==> src/rtl/keypad_scanner_pkg.sv <==
// Shared definitions for the 4x4 hex keypad scanner: FSM encoding, key map
// and small row/column helpers.
package keypad_scanner_pkg;

  typedef logic [1:0] state_t;

  localparam state_t SCAN     = 2'd0;
  localparam state_t DEBOUNCE = 2'd1;
  localparam state_t HELD     = 2'd2;
  localparam state_t RELEASE  = 2'd3;

  localparam logic [3:0] ROW_RESET = 4'b1110;
  localparam logic [3:0] COL_IDLE  = 4'b1111;

  // Indexed [row][col]; index 0 is the LSB of row_n / col_n.
  localparam logic [3:0] KEY_MAP [4][4] = '{
    '{4'h1, 4'h2, 4'h3, 4'hA},
    '{4'h4, 4'h5, 4'h6, 4'hB},
    '{4'h7, 4'h8, 4'h9, 4'hC},
    '{4'hE, 4'h0, 4'hF, 4'hD}
  };

  function automatic logic [3:0] rotate_row(input logic [3:0] row_n);
    return {row_n[2:0], row_n[3]};
  endfunction

  function automatic logic [1:0] row_index(input logic [3:0] row_n);
    case (row_n)
      4'b1110: return 2'd0;
      4'b1101: return 2'd1;
      4'b1011: return 2'd2;
      default: return 2'd3;
    endcase
  endfunction

  function automatic logic [1:0] lowest_low_col(input logic [3:0] col_n);
    if (!col_n[0])      return 2'd0;
    else if (!col_n[1]) return 2'd1;
    else if (!col_n[2]) return 2'd2;
    else                return 2'd3;
  endfunction

endpackage

==> src/rtl/keypad_scanner_sync2.sv <==
// Generic two-flop synchronizer for asynchronous board inputs, with a
// configurable reset value so idle-high lines do not glitch out of reset.
module sync2 #(
  parameter int               WIDTH     = 1,
  parameter logic [WIDTH-1:0] RESET_VAL = '0
) (
  input  logic             clk,
  input  logic             rst,
  input  logic [WIDTH-1:0] d,
  output logic [WIDTH-1:0] q
);

  logic [WIDTH-1:0] meta_q, meta_d;
  logic [WIDTH-1:0] sync_q, sync_d;

  always_comb begin
    meta_d = d;
    sync_d = meta_q;
  end

  // NOTE: sequential state uses non-blocking assignments so every flop samples
  // the pre-edge value of its neighbours; blocking here would collapse the chain.
  always_ff @(posedge clk) begin
    if (rst) begin
      meta_q <= RESET_VAL;
      sync_q <= RESET_VAL;
    end else begin
      meta_q <= meta_d;
      sync_q <= sync_d;
    end
  end

  assign q = sync_q;

endmodule

==> src/rtl/keypad_scanner.sv <==
// Row-strobing 4x4 hex keypad scanner with press/release debounce; shifts each
// accepted digit into a 16-bit value that feeds the 7-segment display driver.
module keypad_scanner
  import keypad_scanner_pkg::*;
#(
  parameter int SCAN_DIV     = 1000,
  parameter int DEBOUNCE_CNT = 20000
) (
  input  logic        clk,
  input  logic        rst,
  output logic [3:0]  row_n,
  input  logic [3:0]  col_n,
  output logic        key_valid,
  output logic [3:0]  key_code,
  output logic        key_held,
  output logic [15:0] value,
  output logic        value_we
);

  localparam int DW = $clog2(SCAN_DIV);
  localparam int BW = $clog2(DEBOUNCE_CNT);
  localparam logic [DW-1:0] DWELL_LAST = DW'(SCAN_DIV - 1);
  localparam logic [BW-1:0] DEB_LAST   = BW'(DEBOUNCE_CNT - 1);

  logic [3:0]    col_s;
  state_t        state_q, state_d;
  logic [3:0]    row_n_q, row_n_d;
  logic [DW-1:0] dwell_q, dwell_d;
  logic [BW-1:0] deb_q, deb_d;
  logic [1:0]    row_sel_q, row_sel_d;
  logic [1:0]    col_sel_q, col_sel_d;
  logic          key_valid_q, key_valid_d;
  logic [3:0]    key_code_q, key_code_d;
  logic          key_held_q, key_held_d;
  logic [15:0]   value_q, value_d;
  logic          col_bit;
  logic [3:0]    map_code;

  sync2 #(.WIDTH(4), .RESET_VAL(COL_IDLE)) u_col_sync (
    .clk (clk),
    .rst (rst),
    .d   (col_n),
    .q   (col_s)
  );

  // Once a key is latched only its own column is watched; other keys are ignored.
  assign col_bit  = col_s[col_sel_q];
  assign map_code = KEY_MAP[row_sel_q][col_sel_q];

  // NOTE: every variable gets a default before the case so no path leaves it
  // unassigned, which would otherwise infer a latch.
  always_comb begin
    state_d     = state_q;
    row_n_d     = row_n_q;
    dwell_d     = dwell_q;
    deb_d       = deb_q;
    row_sel_d   = row_sel_q;
    col_sel_d   = col_sel_q;
    key_valid_d = 1'b0;
    key_code_d  = key_code_q;
    value_d     = value_q;

    case (state_q)
      SCAN: begin
        if (dwell_q == DWELL_LAST) begin
          dwell_d = '0;
          if (col_s != COL_IDLE) begin
            row_sel_d = row_index(row_n_q);
            col_sel_d = lowest_low_col(col_s);
            deb_d     = '0;
            state_d   = DEBOUNCE;
          end else begin
            row_n_d = rotate_row(row_n_q);
          end
        end else begin
          dwell_d = dwell_q + 1'b1;
        end
      end
      DEBOUNCE: begin
        if (col_bit) begin
          deb_d   = '0;
          row_n_d = rotate_row(row_n_q);
          state_d = SCAN;
        end else if (deb_q == DEB_LAST) begin
          key_valid_d = 1'b1;
          key_code_d  = map_code;
          value_d     = {value_q[11:0], map_code};
          deb_d       = '0;
          state_d     = HELD;
        end else begin
          deb_d = deb_q + 1'b1;
        end
      end
      HELD: begin
        if (col_bit) begin
          deb_d   = '0;
          state_d = RELEASE;
        end
      end
      RELEASE: begin
        if (!col_bit) begin
          deb_d   = '0;
          state_d = HELD;
        end else if (deb_q == DEB_LAST) begin
          deb_d   = '0;
          row_n_d = rotate_row(row_n_q);
          state_d = SCAN;
        end else begin
          deb_d = deb_q + 1'b1;
        end
      end
      default: state_d = SCAN;
    endcase

    key_held_d = (state_d == HELD) || (state_d == RELEASE);
  end

  always_ff @(posedge clk) begin
    if (rst) begin
      state_q     <= SCAN;
      row_n_q     <= ROW_RESET;
      dwell_q     <= '0;
      deb_q       <= '0;
      row_sel_q   <= '0;
      col_sel_q   <= '0;
      key_valid_q <= 1'b0;
      key_code_q  <= '0;
      key_held_q  <= 1'b0;
      value_q     <= '0;
    end else begin
      state_q     <= state_d;
      row_n_q     <= row_n_d;
      dwell_q     <= dwell_d;
      deb_q       <= deb_d;
      row_sel_q   <= row_sel_d;
      col_sel_q   <= col_sel_d;
      key_valid_q <= key_valid_d;
      key_code_q  <= key_code_d;
      key_held_q  <= key_held_d;
      value_q     <= value_d;
    end
  end

  assign row_n     = row_n_q;
  assign key_valid = key_valid_q;
  assign value_we  = key_valid_q;
  assign key_code  = key_code_q;
  assign key_held  = key_held_q;
  assign value     = value_q;

endmodule

==> config.mk <==
export PLATFORM = asap7
export DESIGN_NAME = keypad_scanner
export DESIGN_NICKNAME = d
export VERILOG_FILES = /design/src/rtl/keypad_scanner_pkg.sv /design/src/rtl/keypad_scanner_sync2.sv /design/src/rtl/keypad_scanner.sv
export SDC_FILE = /design/constraint.sdc
export NUM_CORES = 1
export LEC_CHECK = 0
export BUFFER_PORTS_ARGS = -buffer_cell BUFx2_ASAP7_75t_R
export CAP_MARGIN = 5
export CORE_UTILIZATION = 40
export CORNER = WC
export CTS_CLUSTER_DIAMETER = 5
export DETAILED_ROUTE_END_ITERATION = 7
export PLACE_DENSITY = 0.66
export SETUP_SLACK_MARGIN = 5.0
export SLEW_MARGIN = 10
export SYNTH_ARGS = -nofsm -noshare
export SYNTH_HDL_FRONTEND = slang
export SYNTH_SLANG_ARGS = --single-unit
==> constraint.sdc <==
# times in ps, capacitances in fF
create_clock -name clk -period 620 [get_ports clk]
set_clock_uncertainty 5 [all_clocks]
set_input_delay 31 -clock clk [delete_from_list [all_inputs] [get_ports clk]]
set_output_delay 31 -clock clk [all_outputs]
set_load 1 [all_outputs]
# Yosys cells after proc, flatten, opt, wreduce, memory -nomap -nowiden
# Index checks and enable logic that the tools add are counted.
[totals]
inputBits = 6
register_bits = 65
ramBits = 0
latchBits = 0
out_inout_bits = 27
mem_bits_ro = 0
mem_count = 0
[classes]
n_lt_le_gt_ge = 3
reduce_logical = 8
muxes = 35
n_eq_ne = 18
shift = 0
div_mod_pow = 0
add_sub_neg = 2
multipliers = 0
bitwise = 4
[op_table]
columns = ["operator", "n"]
rows = [
  ["2-to-1 mux 15 bit", 6],
  ["one-hot mux 15 bit (4 select lines)", 1],
  ["binary-select mux 16 bit (select 2 bit)", 1],
  ["2-to-1 mux 16 bit", 2],
  ["2-to-1 mux 4 bit", 7],
  ["2-to-1 mux 2 bit", 9],
  ["adder 15 x 1 -> 15 bit, second input constant", 1],
  ["== test 15 bit, second input constant", 1],
  ["!= test 2 bit, second input constant", 7],
  ["== test 4 bit, second input constant", 3],
  ["one-hot mux 4 bit (3 select lines)", 1],
  ["adder 10 x 1 -> 10 bit, second input constant", 1],
  ["== test 10 bit, second input constant", 1],
  ["2-to-1 mux 10 bit", 1],
  ["AND reduction 3 bit", 3],
  ["binary-select mux 4 bit (select 2 bit)", 1],
  ["== test 2 bit, second input constant", 4],
  ["one-hot mux 2 bit (4 select lines)", 1],
  ["greater-or-equal comparator 3 bit, second input constant", 2],
  ["inverter 2 -> 3 bit", 2],
  ["one-hot mux 2 bit (3 select lines)", 1],
  ["AND reduction 6 bit", 1],
  ["!= test 4 bit, second input constant", 1],
  ["< comparator 2 x 3 -> 1 bit, second input constant", 1],
  ["other kinds (8)", 11],
]

# Longest topological paths before layout
# Gate-level depths: netlist of the first run.
[logic_depth]
ltp_word = 7
ltp_mapped = 10
ltp_nobuf = 6

# Cells and area by module
# A second synthesis of the first run with hierarchy kept.
[hier_totals]
cells_unflattened = 372
area_unflattened_um2 = 45.213
[modules_own_cells]
columns = ["module", "area_each_um2", "n_inst", "cells_each", "seq_area_each_um2"]
rows = [
  ["keypad_scanner", 41.932, 1, 351, 15.163],
  ["sync2", 3.280, 1, 21, 2.333],
]

# Worst setup path after synthesis of the first run
# OpenSTA, ideal clock, no wires.
[synth_path]
kind = "reg2reg"
from = "reg col_sel_q[1]"
to = "reg key_code_q[0], in the netlist key_code[0]"
arrival_ps = 487.7
setup_slack_ps = 119.4
stages_incl_launch_ff = 10
period_less_slack_ps = 500.6
t_required_ps = 607.1
path_buffers = 4
path_cell_list = "DFFHQNx1 BUFx6f OA211x2 BUFx3 OR3x1 OR3x1 BUFx3 OR3x1 OA211x2 BUFx6f"
[synth_between]
elab_chain_len = 4
word_cells_on_any_way = 8
[synth_lines]
columns = ["item", "line", "text"]
rows = [
  ["start, declared", "keypad_scanner.sv:31", "logic [1:0] col_sel_q, col_sel_d;"],
  ["start signal, assigned", "keypad_scanner.sv:136", "col_sel_q <= col_sel_d;"],
  ["binary-select mux 1 bit (select 2 bit) / inverter 2 -> 3 bit (equally long branches)", "keypad_scanner.sv:47, keypad_scanner.sv:48", ""],
  ["2-to-1 mux 1 bit (implied by the code) / binary-select mux 4 bit (select 2 bit) (equally long branches)", "keypad_scanner.sv:47, keypad_scanner.sv:48", ""],
  ["inverter 1 bit (no line) / 2-to-1 mux 4 bit (equally long branches)", "n/a", ""],
  ["AND reduction 3 bit (no line) / 2-to-1 mux 4 bit (equally long branches)", "n/a", ""],
  ["end signal, assigned", "keypad_scanner.sv:138", "key_code_q <= key_code_d;"],
  ["end, declared", "keypad_scanner.sv:33", "logic [3:0] key_code_q, key_code_d;"],
]
# Parallel ways exist; a longest one is shown, timed or not. The select of a mux whose other input is x is not followed.
# A chain may end at the register's enable or synchronous reset.

# Final worst setup path of the first run
# Ends and elaborated chain as after synthesis.

==> results.sh, run 1 <==
export IMPL_postCtsSetupBuffers=0
export IMPL_hold_violations=0
export IMPL_synth_top_area_share_pct=40.8
export IMPL_slew_viol_final=0
export IMPL_rows=38
export IMPL_drtIter0Drc=69
export IMPL_rr_startpoint="col_sel_q[1]"
export IMPL_synth_area_leaders="DFFHQNx1, OA211x2, NAND2x1"
export IMPL_drc_errors=0
export IMPL_yosysWarnings=1
export IMPL_crit_end="key_code[0]"
export IMPL_overflow=0
export IMPL_dieArea_um2=153
export IMPL_post_route_period_util_pct=90.6
export IMPL_ys_ff_latch=60
export IMPL_start_kind="flop"
export IMPL_initial_core_util_pct=40.5
export IMPL_p_sw_w=0.0000359
export IMPL_internal_power_w=0.000136
export IMPL_fin_cells=430
export IMPL_reg2reg_slack_ps=59
export IMPL_clk_pin_slew_ps=44
export IMPL_io_pins=33
export IMPL_endpoint_kind="flop"
export IMPL_period_needed_ps=561
export IMPL_synth_main_ff_cell="DFFHQNx1"
export IMPL_root_buffer="BUFx2"
export IMPL_vias=2683
export IMPL_grt_pass1_wl_um=1060
export IMPL_layout_nets=355
export IMPL_fp_coreArea_um2=106
export IMPL_setup_tns_ps=0
export IMPL_grt_pass1_vias=2443
export IMPL_synth_cell_types=29
export IMPL_synth_common_cells="DFFHQNx1, INVx1, OA211x2"
export IMPL_fp_dieH_um=12.4
export IMPL_rr_worst_depth=6
export IMPL_fmax_mhz=1780
export IMPL_nFillCells=520
export IMPL_synth_most_common_cell="DFFHQNx1"
export IMPL_rsz0062_at_grt="false"
export IMPL_p_leak_nw=626
export IMPL_critical_path_class="flop to flop"
export IMPL_cp_startpoint="col_sel_q[1]"
export IMPL_place_hpwl_um=451
export IMPL_clock_power_share_pct=43.4
export IMPL_syn_to_final_growth_pct=8.64
export IMPL_status="finished, final reports clean"
export IMPL_die_w_um=12.4
export IMPL_postRouteWirelength_um=632
export IMPL_p_comb_share_pct=3.7
export IMPL_async_flop_share_pct=0
export IMPL_cts_inserted_buffers=9
export IMPL_wl_per_cell_um=1.47
export IMPL_avgViaCountPerCell=6.24
export IMPL_syn_inst=336
export IMPL_crit_required_ps=706
export IMPL_cp_data_arrival_time_ps=648
export IMPL_insertedDiodeCount=0
export IMPL_irDropWorstVdd_mv=1.58
export IMPL_io_buffers=32
export IMPL_seqPwrFrac_pct=52.9
export IMPL_max_clock_path_buffers=2
export IMPL_syn_area_per_cell_um2=0.128
export IMPL_ys_seq_area_share_pct=40.8
export IMPL_synth_nets=342
export IMPL_tightest_slew_ps=225
export IMPL_drive_gt1_share_pct=39.5
export IMPL_p_per_area_nw_per_um2=3700
export IMPL_timing_rr_end="key_code[0]"
export IMPL_cts_sinks=60
export IMPL_post_synth_top_area_cell="DFFHQNx1"
export IMPL_grt_max_degree=29
export IMPL_clkLatencyLatePin_ps=95
export IMPL_h_tree_depth=3
export IMPL_syn_area_um2=42.9
export IMPL_place_congestion=0.533
export IMPL_grt_total_usage_pct=5.33
export IMPL_maxCapViolCount=0
export IMPL_fin_hold_ws_ps=14.6
export IMPL_netSwitchingFraction_pct=20.8
export IMPL_hold_path_class="primary input to flop"
export IMPL_drt_pre_antenna_iters=4
export IMPL_place_inst=402
export IMPL_post_route_util_pct=44.0
export IMPL_relSlewSlack_pct=29.8
export IMPL_cts_tree="done"
export IMPL_crit_fanout=21
export IMPL_setup_viol=0
export IMPL_ant_nets=0
[power groups by stage]
| stage | Clock, W | Combinational (W) | Sequential (W) |
|---|---|---|---|
| finish | 0.0000748 | 0.00000645 | 0.0000912 |
| global route | 0.0000788 | 0.00000684 | 0.0000912 |
| CTS | 0.0000759 | 0.00000639 | 0.0000912 |
| floorplan | 0 | 0.00000469 | 0.0000950 |
| detailed placement | 0 | 0.00000547 | 0.0000950 |
| global placement | 0 | 0.00000545 | 0.0000950 |
[stage by stage]
stage / total power, W / cell area, um^2 / worst slack, ps
after floorplan: 0.0000996 / 42.9 / 119
after global placement: 0.000100 / 43.8 / 76.3
after detailed placement: 0.000101 / 43.8 / 71.4
after CTS: 0.000173 / 46.5 / 66.7
after global routing: 0.000177 / 46.6 / 40.9
final: 0.000172 / 46.6 / 58.5
[per-layer routing]
layer,track usage (%),routed length [um],up-vias
M3,10.1,297,106
M5,1.64,12,0
M1,-,-,1135
M4,2.80,47,17
M6,0,0,0
M2,11.7,275,1425
M7,0,0,-
[logic make-up after synthesis]
logic type / share of synthesized area [%]
and+or+nand+nor: 27.2
buffers and inverters: 13.0
DFF: 40.8
AOI/OAI and AO/OA: 16.4
xor gates and xnor gates: 2.62
[sequential cells by signal, summed over array words and instances, names as in the netlist]
register           count
dwell_q               10
key_valid              1
row_n                  4
state_q                2
col_sel_q              2
deb_q                 15
value                 13
u_col_sync.q           4
row_sel_q              2
u_col_sync.meta_q      4
key_code               3
[worst max-delay path, cell delays in order, from the launching register on]
cell and delay, ps:
DFFHQNx1 143, NAND2x1 32, OA211x2 76, OR3x1 55
OR3x1 119, OR3x1 69, OA211x2 54
[what timing repair did]
item	in CTS	in global routing
gates resized for setup	0	0
hold endpoints to repair	8	1
hold buffers	11	1
[cell type report]
class | instances | area [um^2] | share of cell area (%)
inverters | 37 | 1.69 | 3.63
clock inverters | 1 | 0.0729 | 0.157
clock buffers | 15 | 1.85 | 3.98
well taps | 76 | 2.22 | 4.76
multi-input cells | 194 | 19.8 | 42.5
flip-flops and latches | 60 | 17.5 | 37.6
repair buffers | 47 | 3.43 | 7.36
[worst min-delay path by stage]
stage                                    start                    to  slack, ps  cells past startpoint
final                                 col_n[0]  u_col_sync.meta_q[0]         15                      4
after global routing                  col_n[1]  u_col_sync.meta_q[1]          5                      4
after CTS                                  rst            state_q[0]          1                      3
after detailed placement  u_col_sync.meta_q[2]       u_col_sync.q[2]         63                      1
after global placement    u_col_sync.meta_q[1]       u_col_sync.q[1]         63                      1
after floorplan                       col_n[0]  u_col_sync.meta_q[0]         42                      1
[cells in the final DEF, fill, tap and decap left out, types with 4 or more instances in the layout]
| cell | synthesis | layout |
|---|---|---|
| OR2x2 | 20 | 20 |
| OA211x2 | 30 | 30 |
| XOR2x2 | 4 | 4 |
| NAND2x1 | 26 | 26 |
| OR5x1 | 4 | 4 |
| OAI21x1 | 10 | 10 |
| NOR2x1 | 9 | 9 |
| DFFHQNx1 | 60 | 60 |
| OR4x1 | 9 | 9 |
| AO21x1 | 5 | 5 |
| OR3x1 | 25 | 25 |
| OA21x2 | 7 | 7 |
| AND2x2 | 10 | 10 |
| INVx1 | 35 | 35 |
| BUFx2 | 25 | 58 |
| AND3x1 | 20 | 20 |
(Power assumes the default switching activity.)
==> inputs of run 2 (changes only) <==
- REMOVE_ABC_BUFFERS: not set -> 1
==> results.sh, run 2 (same netlist as run 1, synthesis figures left out) <==
export IMPL_setup_tns_ps=0
export IMPL_die_w_um=12.4
export IMPL_rows=38
export IMPL_setup_ws_ps=63.0
export IMPL_fp_coreArea_um2=106
export IMPL_largest_register_ffs=15
export IMPL_grt_max_degree=29
export IMPL_status="finished, final reports clean"
export IMPL_netSwitchingFraction_pct=21.9
export IMPL_critical_path_class="flop to flop"
export IMPL_post_route_period_util_pct=89.8
export IMPL_dieArea_um2=153
export IMPL_postRouteWirelength_um=629
export IMPL_critPathSlowestCell="DFFHQNx1"
export IMPL_cts_inserted_buffers=9
export IMPL_drtIter0Drc=58
export IMPL_crit_fanout=20
export IMPL_clk_pin_slew_ps=45
export IMPL_grt_pass1_vias=2495
export IMPL_overflow=0
export IMPL_fp_dieH_um=12.4
export IMPL_drive_gt1_share_pct=39.2
export IMPL_final_common_cell="DFFHQNx1"
export IMPL_irDropWorstVdd_mv=1.17
export IMPL_clkLatencyLatePin_ps=91
export IMPL_root_buffer="BUFx2"
export IMPL_syn_to_final_growth_pct=7.14
export IMPL_grt_total_usage_pct=5.25
export IMPL_slew_viol_final=0
export IMPL_cts_sinks=60
export IMPL_place_hpwl_um=444
export IMPL_crit_required_ps=701
export IMPL_clock_power_share_pct=36.9
export IMPL_wl_m4_um=46
export IMPL_path_buf_inv=0
export IMPL_wl_m2_um=281
export IMPL_rsz0062_at_grt="false"
export IMPL_place_ws_ps=75.2
export IMPL_cp_data_arrival_time_ps=638
export IMPL_relSlewSlack_pct=34.1
export IMPL_wl_per_cell_um=1.47
export IMPL_maxCapViolCount=0
export IMPL_grt_pass1_wl_um=1060
export IMPL_seqPwrFrac_pct=59.1
export IMPL_power_total_w=0.000154
export IMPL_cts_tree="done"
export IMPL_p_comb_share_pct=4.0
export IMPL_vias=2697
export IMPL_postCtsSetupBuffers=0
export IMPL_critical_path_max_stage_delay_ps=143
export IMPL_io_pins=33
export IMPL_critPathTopFamily="simple AND/OR/NAND/NOR gates"
export IMPL_drc_errors=0
export IMPL_hold_path_class="primary input to flop"
export IMPL_largest_register="deb_q"
export IMPL_fmax_mhz=1800
export IMPL_insertedDiodeCount=0
export IMPL_start_kind="flop"
export IMPL_setup_viol=0
export IMPL_io_buffers=32
export IMPL_endpoint_kind="flop"
export IMPL_final_cell_mix="DFFHQNx1, BUFx2, INVx1"
export IMPL_layout_nets=353
export IMPL_internal_power_w=0.000120
export IMPL_period_needed_ps=557
export IMPL_p_sw_w=0.0000338
export IMPL_max_clock_path_buffers=2
export IMPL_hold_violations=0
export IMPL_avgViaCountPerCell=6.30
export IMPL_post_route_util_pct=43.4
export IMPL_drt_pre_antenna_iters=4
export IMPL_place_congestion=0.549
export IMPL_top_layer_used="M5"
export IMPL_wl_m3_um=278
export IMPL_p_per_area_nw_per_um2=3360
export IMPL_worstPathCellList="NAND2x1 -> OA211x2 -> OR3x1 -> OR3x1 -> AO221x1 -> OA211x2"
export IMPL_cts_resized=0
export IMPL_initial_core_util_pct=40.5
export IMPL_p_leak_nw=612
export IMPL_ant_nets=0
export IMPL_tightest_slew_ps=211
export IMPL_h_tree_depth=3
run 2: cell count changes in the layout (fill, tap and decap cells not counted):
cell / before / now
BUFx4f: 0 / 3
BUFx10: 3 / 1
INVx3: 1 / 0
BUFx24: 1 / 0
BUFx2: 58 / 57
run 2: repair_timing:
action	CTS	global route
hold buffers	9	0
hold endpoints to repair	8	0
endpoints found under the setup margin	0	0
run 2: final timing paths:
kind	from	end	slack (ps)	cells past startpoint
max reg2reg	col_sel_q[1]	value[3]	63	6
min	rst	state_q[0]	6	3
max	col_sel_q[1]	value[3]	63	6
min reg2reg	u_col_sync.meta_q[1]	u_col_sync.q[1]	63	1
run 2: cell type report:
type	count	area (um^2)
Timing Repair Buffer	45	3.28
Fill cell	533	59.9
Multi-Input combinational cell	194	19.8
Clock buffer	16	1.43
Sequential cell	60	17.5
Tap cell	76	2.22
Inverter	37	1.69
run 2: per-stage QoR:
| stage | hold slack (ps) | cell area (um^2) | cells |
|---|---|---|---|
| 2_1_floorplan | 17.3 | 39.0 | 291 |
| 3_3_place_gp | 62.6 | 43.8 | 403 |
| 3_5_place_dp | 63.2 | 43.8 | 403 |
| 4_1_cts | 4.52 | 45.9 | 428 |
| 5_1_grt | 3.99 | 45.9 | 428 |
| 6_report | 6.01 | 45.9 | 428 |
run 2: power groups by stage:
stage / registers [W] / logic [W] / clock network [W]
global placement: 0.0000950 / 0.00000549 / 0
CTS: 0.0000912 / 0.00000626 / 0.0000578
floorplan: 0.0000950 / 0.00000389 / 0
detailed placement: 0.0000950 / 0.00000552 / 0
global route: 0.0000912 / 0.00000662 / 0.0000608
finish: 0.0000912 / 0.00000625 / 0.0000570
run 2: worst register-to-register path, stage by stage (launching register included):
cell and delay, ps:
DFFHQNx1 143, NAND2x1 33, OA211x2 77, OR3x1 55
OR3x1 115, AO221x1 71, OA211x2 54
run 2: routing by layer:
layer | vias to the layer above | global-route usage [%]
M7 | - | 0
M6 | 0 | 0
M5 | 0 | 2.35
M4 | 28 | 2.33
M3 | 95 | 9.40
M2 | 1443 | 11.9
M1 | 1131 | -
==> inputs of run 3 (changes only) <==
- PLACE_DENSITY: 0.66 -> not set
==> results.sh, run 3 (same netlist as run 1, synthesis figures left out) <==
export IMPL_postCtsSetupBuffers=0
export IMPL_wl_m4_um=43
export IMPL_drtIter0Drc=83
export IMPL_syn_to_final_growth_pct=7.82
export IMPL_drt_pre_antenna_iters=4
export IMPL_grt_pass1_wl_um=1100
export IMPL_start_kind="flop"
export IMPL_vias=2679
export IMPL_post_route_period_util_pct=87.8
export IMPL_place_congestion=0.534
export IMPL_endpoint_kind="flop"
export IMPL_holdPathStages=3
export IMPL_drive_gt1_share_pct=40.4
export IMPL_io_pins=33
export IMPL_postPlaceCellArea_um2=44.0
export IMPL_grt_total_usage_pct=5.49
export IMPL_rows=38
export IMPL_cts_tree="done"
export IMPL_avgViaCountPerCell=6.16
export IMPL_grt_pass1_vias=2547
export IMPL_setup_tns_ps=0
export IMPL_wl_m2_um=280
export IMPL_largest_register="deb_q"
export IMPL_cp_data_arrival_time_ps=625
export IMPL_critical_path_max_stage_delay_ps=136
export IMPL_relSlewSlack_pct=32.8
export IMPL_max_clock_path_buffers=2
export IMPL_dieArea_um2=153
export IMPL_largest_register_ffs=15
export IMPL_rsz0062_at_grt="false"
export IMPL_irDropWorstVdd_mv=1.61
export IMPL_fp_coreArea_um2=106
export IMPL_crit_required_ps=701
export IMPL_post_route_util_pct=43.7
export IMPL_grt_max_degree=30
export IMPL_reg2reg_slack_ps=76
export IMPL_rr_startpoint="col_sel_q[0]"
export IMPL_root_buffer="BUFx2"
export IMPL_p_per_area_nw_per_um2=3200
export IMPL_tightest_slew_ps=215
export IMPL_fin_hold_ws_ps=7.77
export IMPL_initial_core_util_pct=40.5
export IMPL_slew_viol_final=0
export IMPL_critPathSlowestCell="DFFHQNx1"
export IMPL_hold_violations=0
export IMPL_period_needed_ps=544
export IMPL_clk_pin_slew_ps=48
export IMPL_overflow=0
export IMPL_critical_path_class="flop to flop"
export IMPL_stdcell_area_um2=46.2
export IMPL_fmax_mhz=1840
export IMPL_worstHoldStart="rst"
export IMPL_drc_errors=0
export IMPL_status="finished, final reports clean"
export IMPL_hold_path_class="primary input to flop"
export IMPL_cts_sinks=60
export IMPL_setup_viol=0
export IMPL_maxCapViolCount=0
export IMPL_nFillCells=535
export IMPL_hold_end="state_q[0]"
export IMPL_final_common_cell="BUFx2"
export IMPL_die_w_um=12.4
export IMPL_postRouteWirelength_um=638
export IMPL_rr_worst_depth=6
export IMPL_cts_inserted_buffers=9
export IMPL_h_tree_depth=3
export IMPL_timing_rr_end="key_code[2]"
export IMPL_io_buffers=32
export IMPL_worstPathCellList="INVx5 -> OA211x2 -> OR3x1 -> OR3x1 -> OR3x1 -> OA211x2"
export IMPL_p_leak_nw=617
export IMPL_insertedDiodeCount=0
export IMPL_place_hpwl_um=439
export IMPL_ant_nets=0
export IMPL_wl_m3_um=296
export IMPL_fp_dieH_um=12.4
export IMPL_path_common_cell="OR3x1"
export IMPL_layout_nets=360
export IMPL_crit_fanout=20
export IMPL_wl_per_cell_um=1.47
export IMPL_clkLatencyLatePin_ps=92
export IMPL_final_cell_mix="BUFx2, DFFHQNx1, INVx1"
==> run 3: cell types whose count changed in the layout (fill, tap and decap cells not counted) <==
cell,change
INVx3,+4
BUFx10,-1
BUFx2,+6
BUFx4f,-2
==> run 3: worst max-delay path by stage <==
stage	start	endpoint	slack, ps
6_report	col_sel_q[0]	key_code[2]	76
4_1_cts	col_sel_q[0]	key_code[2]	75
3_5_place_dp	col_sel_q[0]	key_code[2]	85
2_1_floorplan	col_sel_q[1]	value[3]	103
3_3_place_gp	col_sel_q[0]	key_code[2]	89
5_1_grt	col_sel_q[0]	key_code[2]	55
==> run 3: area by class of cell <==
cell class	count	area (um^2)	share of cell area, %
repair buffers	52	3.79	8.20
flip-flops and latches	60	17.5	37.9
well taps	76	2.22	4.80
clock buffers	12	0.919	1.99
multi-input cells	194	19.8	42.9
clock inverters	4	0.292	0.631
inverters	37	1.69	3.66
==> run 3: power by group <==
group          switching (W)  internal [W]   total (W)
registers        0.000000750     0.0000903   0.0000912
clock network      0.0000320     0.0000182   0.0000502
logic             0.00000319    0.00000295  0.00000659
==> run 3: per-layer routing <==
layer,part of all wire [%],global-route usage [%]
M2,44,12.5
M3,46,10.2
M4,6.7,2.41
M5,2.8,1.86
M6,0,0
M7,0,0
==> run 3: per-stage QoR <==
step | std cells | total power, W | setup WS, ps
after CTS | 435 | 0.000150 | 75.5
after detailed placement | 406 | 0.000101 | 85.5
after global routing | 435 | 0.000153 | 55.4
final | 435 | 0.000148 | 75.8
after global placement | 406 | 0.000101 | 88.9
after floorplan | 291 | 0.0000989 | 103
==> run 3: timing repair <==
| item | 4_1_cts | 5_1_grt |
|---|---|---|
| resized for setup | 0 | 0 |
| hold endpoints to repair | 8 | 0 |
| hold buffers | 13 | 0 |
==> run 3: critical path: cells and delay by family (launching register included) <==
| kind | cells | cell delay (ps) |
|---|---|---|
| AND/OR/NAND/NOR | 3 | 240 |
| AO/OA/AOI/OAI | 2 | 130 |
| buffers and inverters | 1 | 26 |
| flip-flops | 1 | 136 |
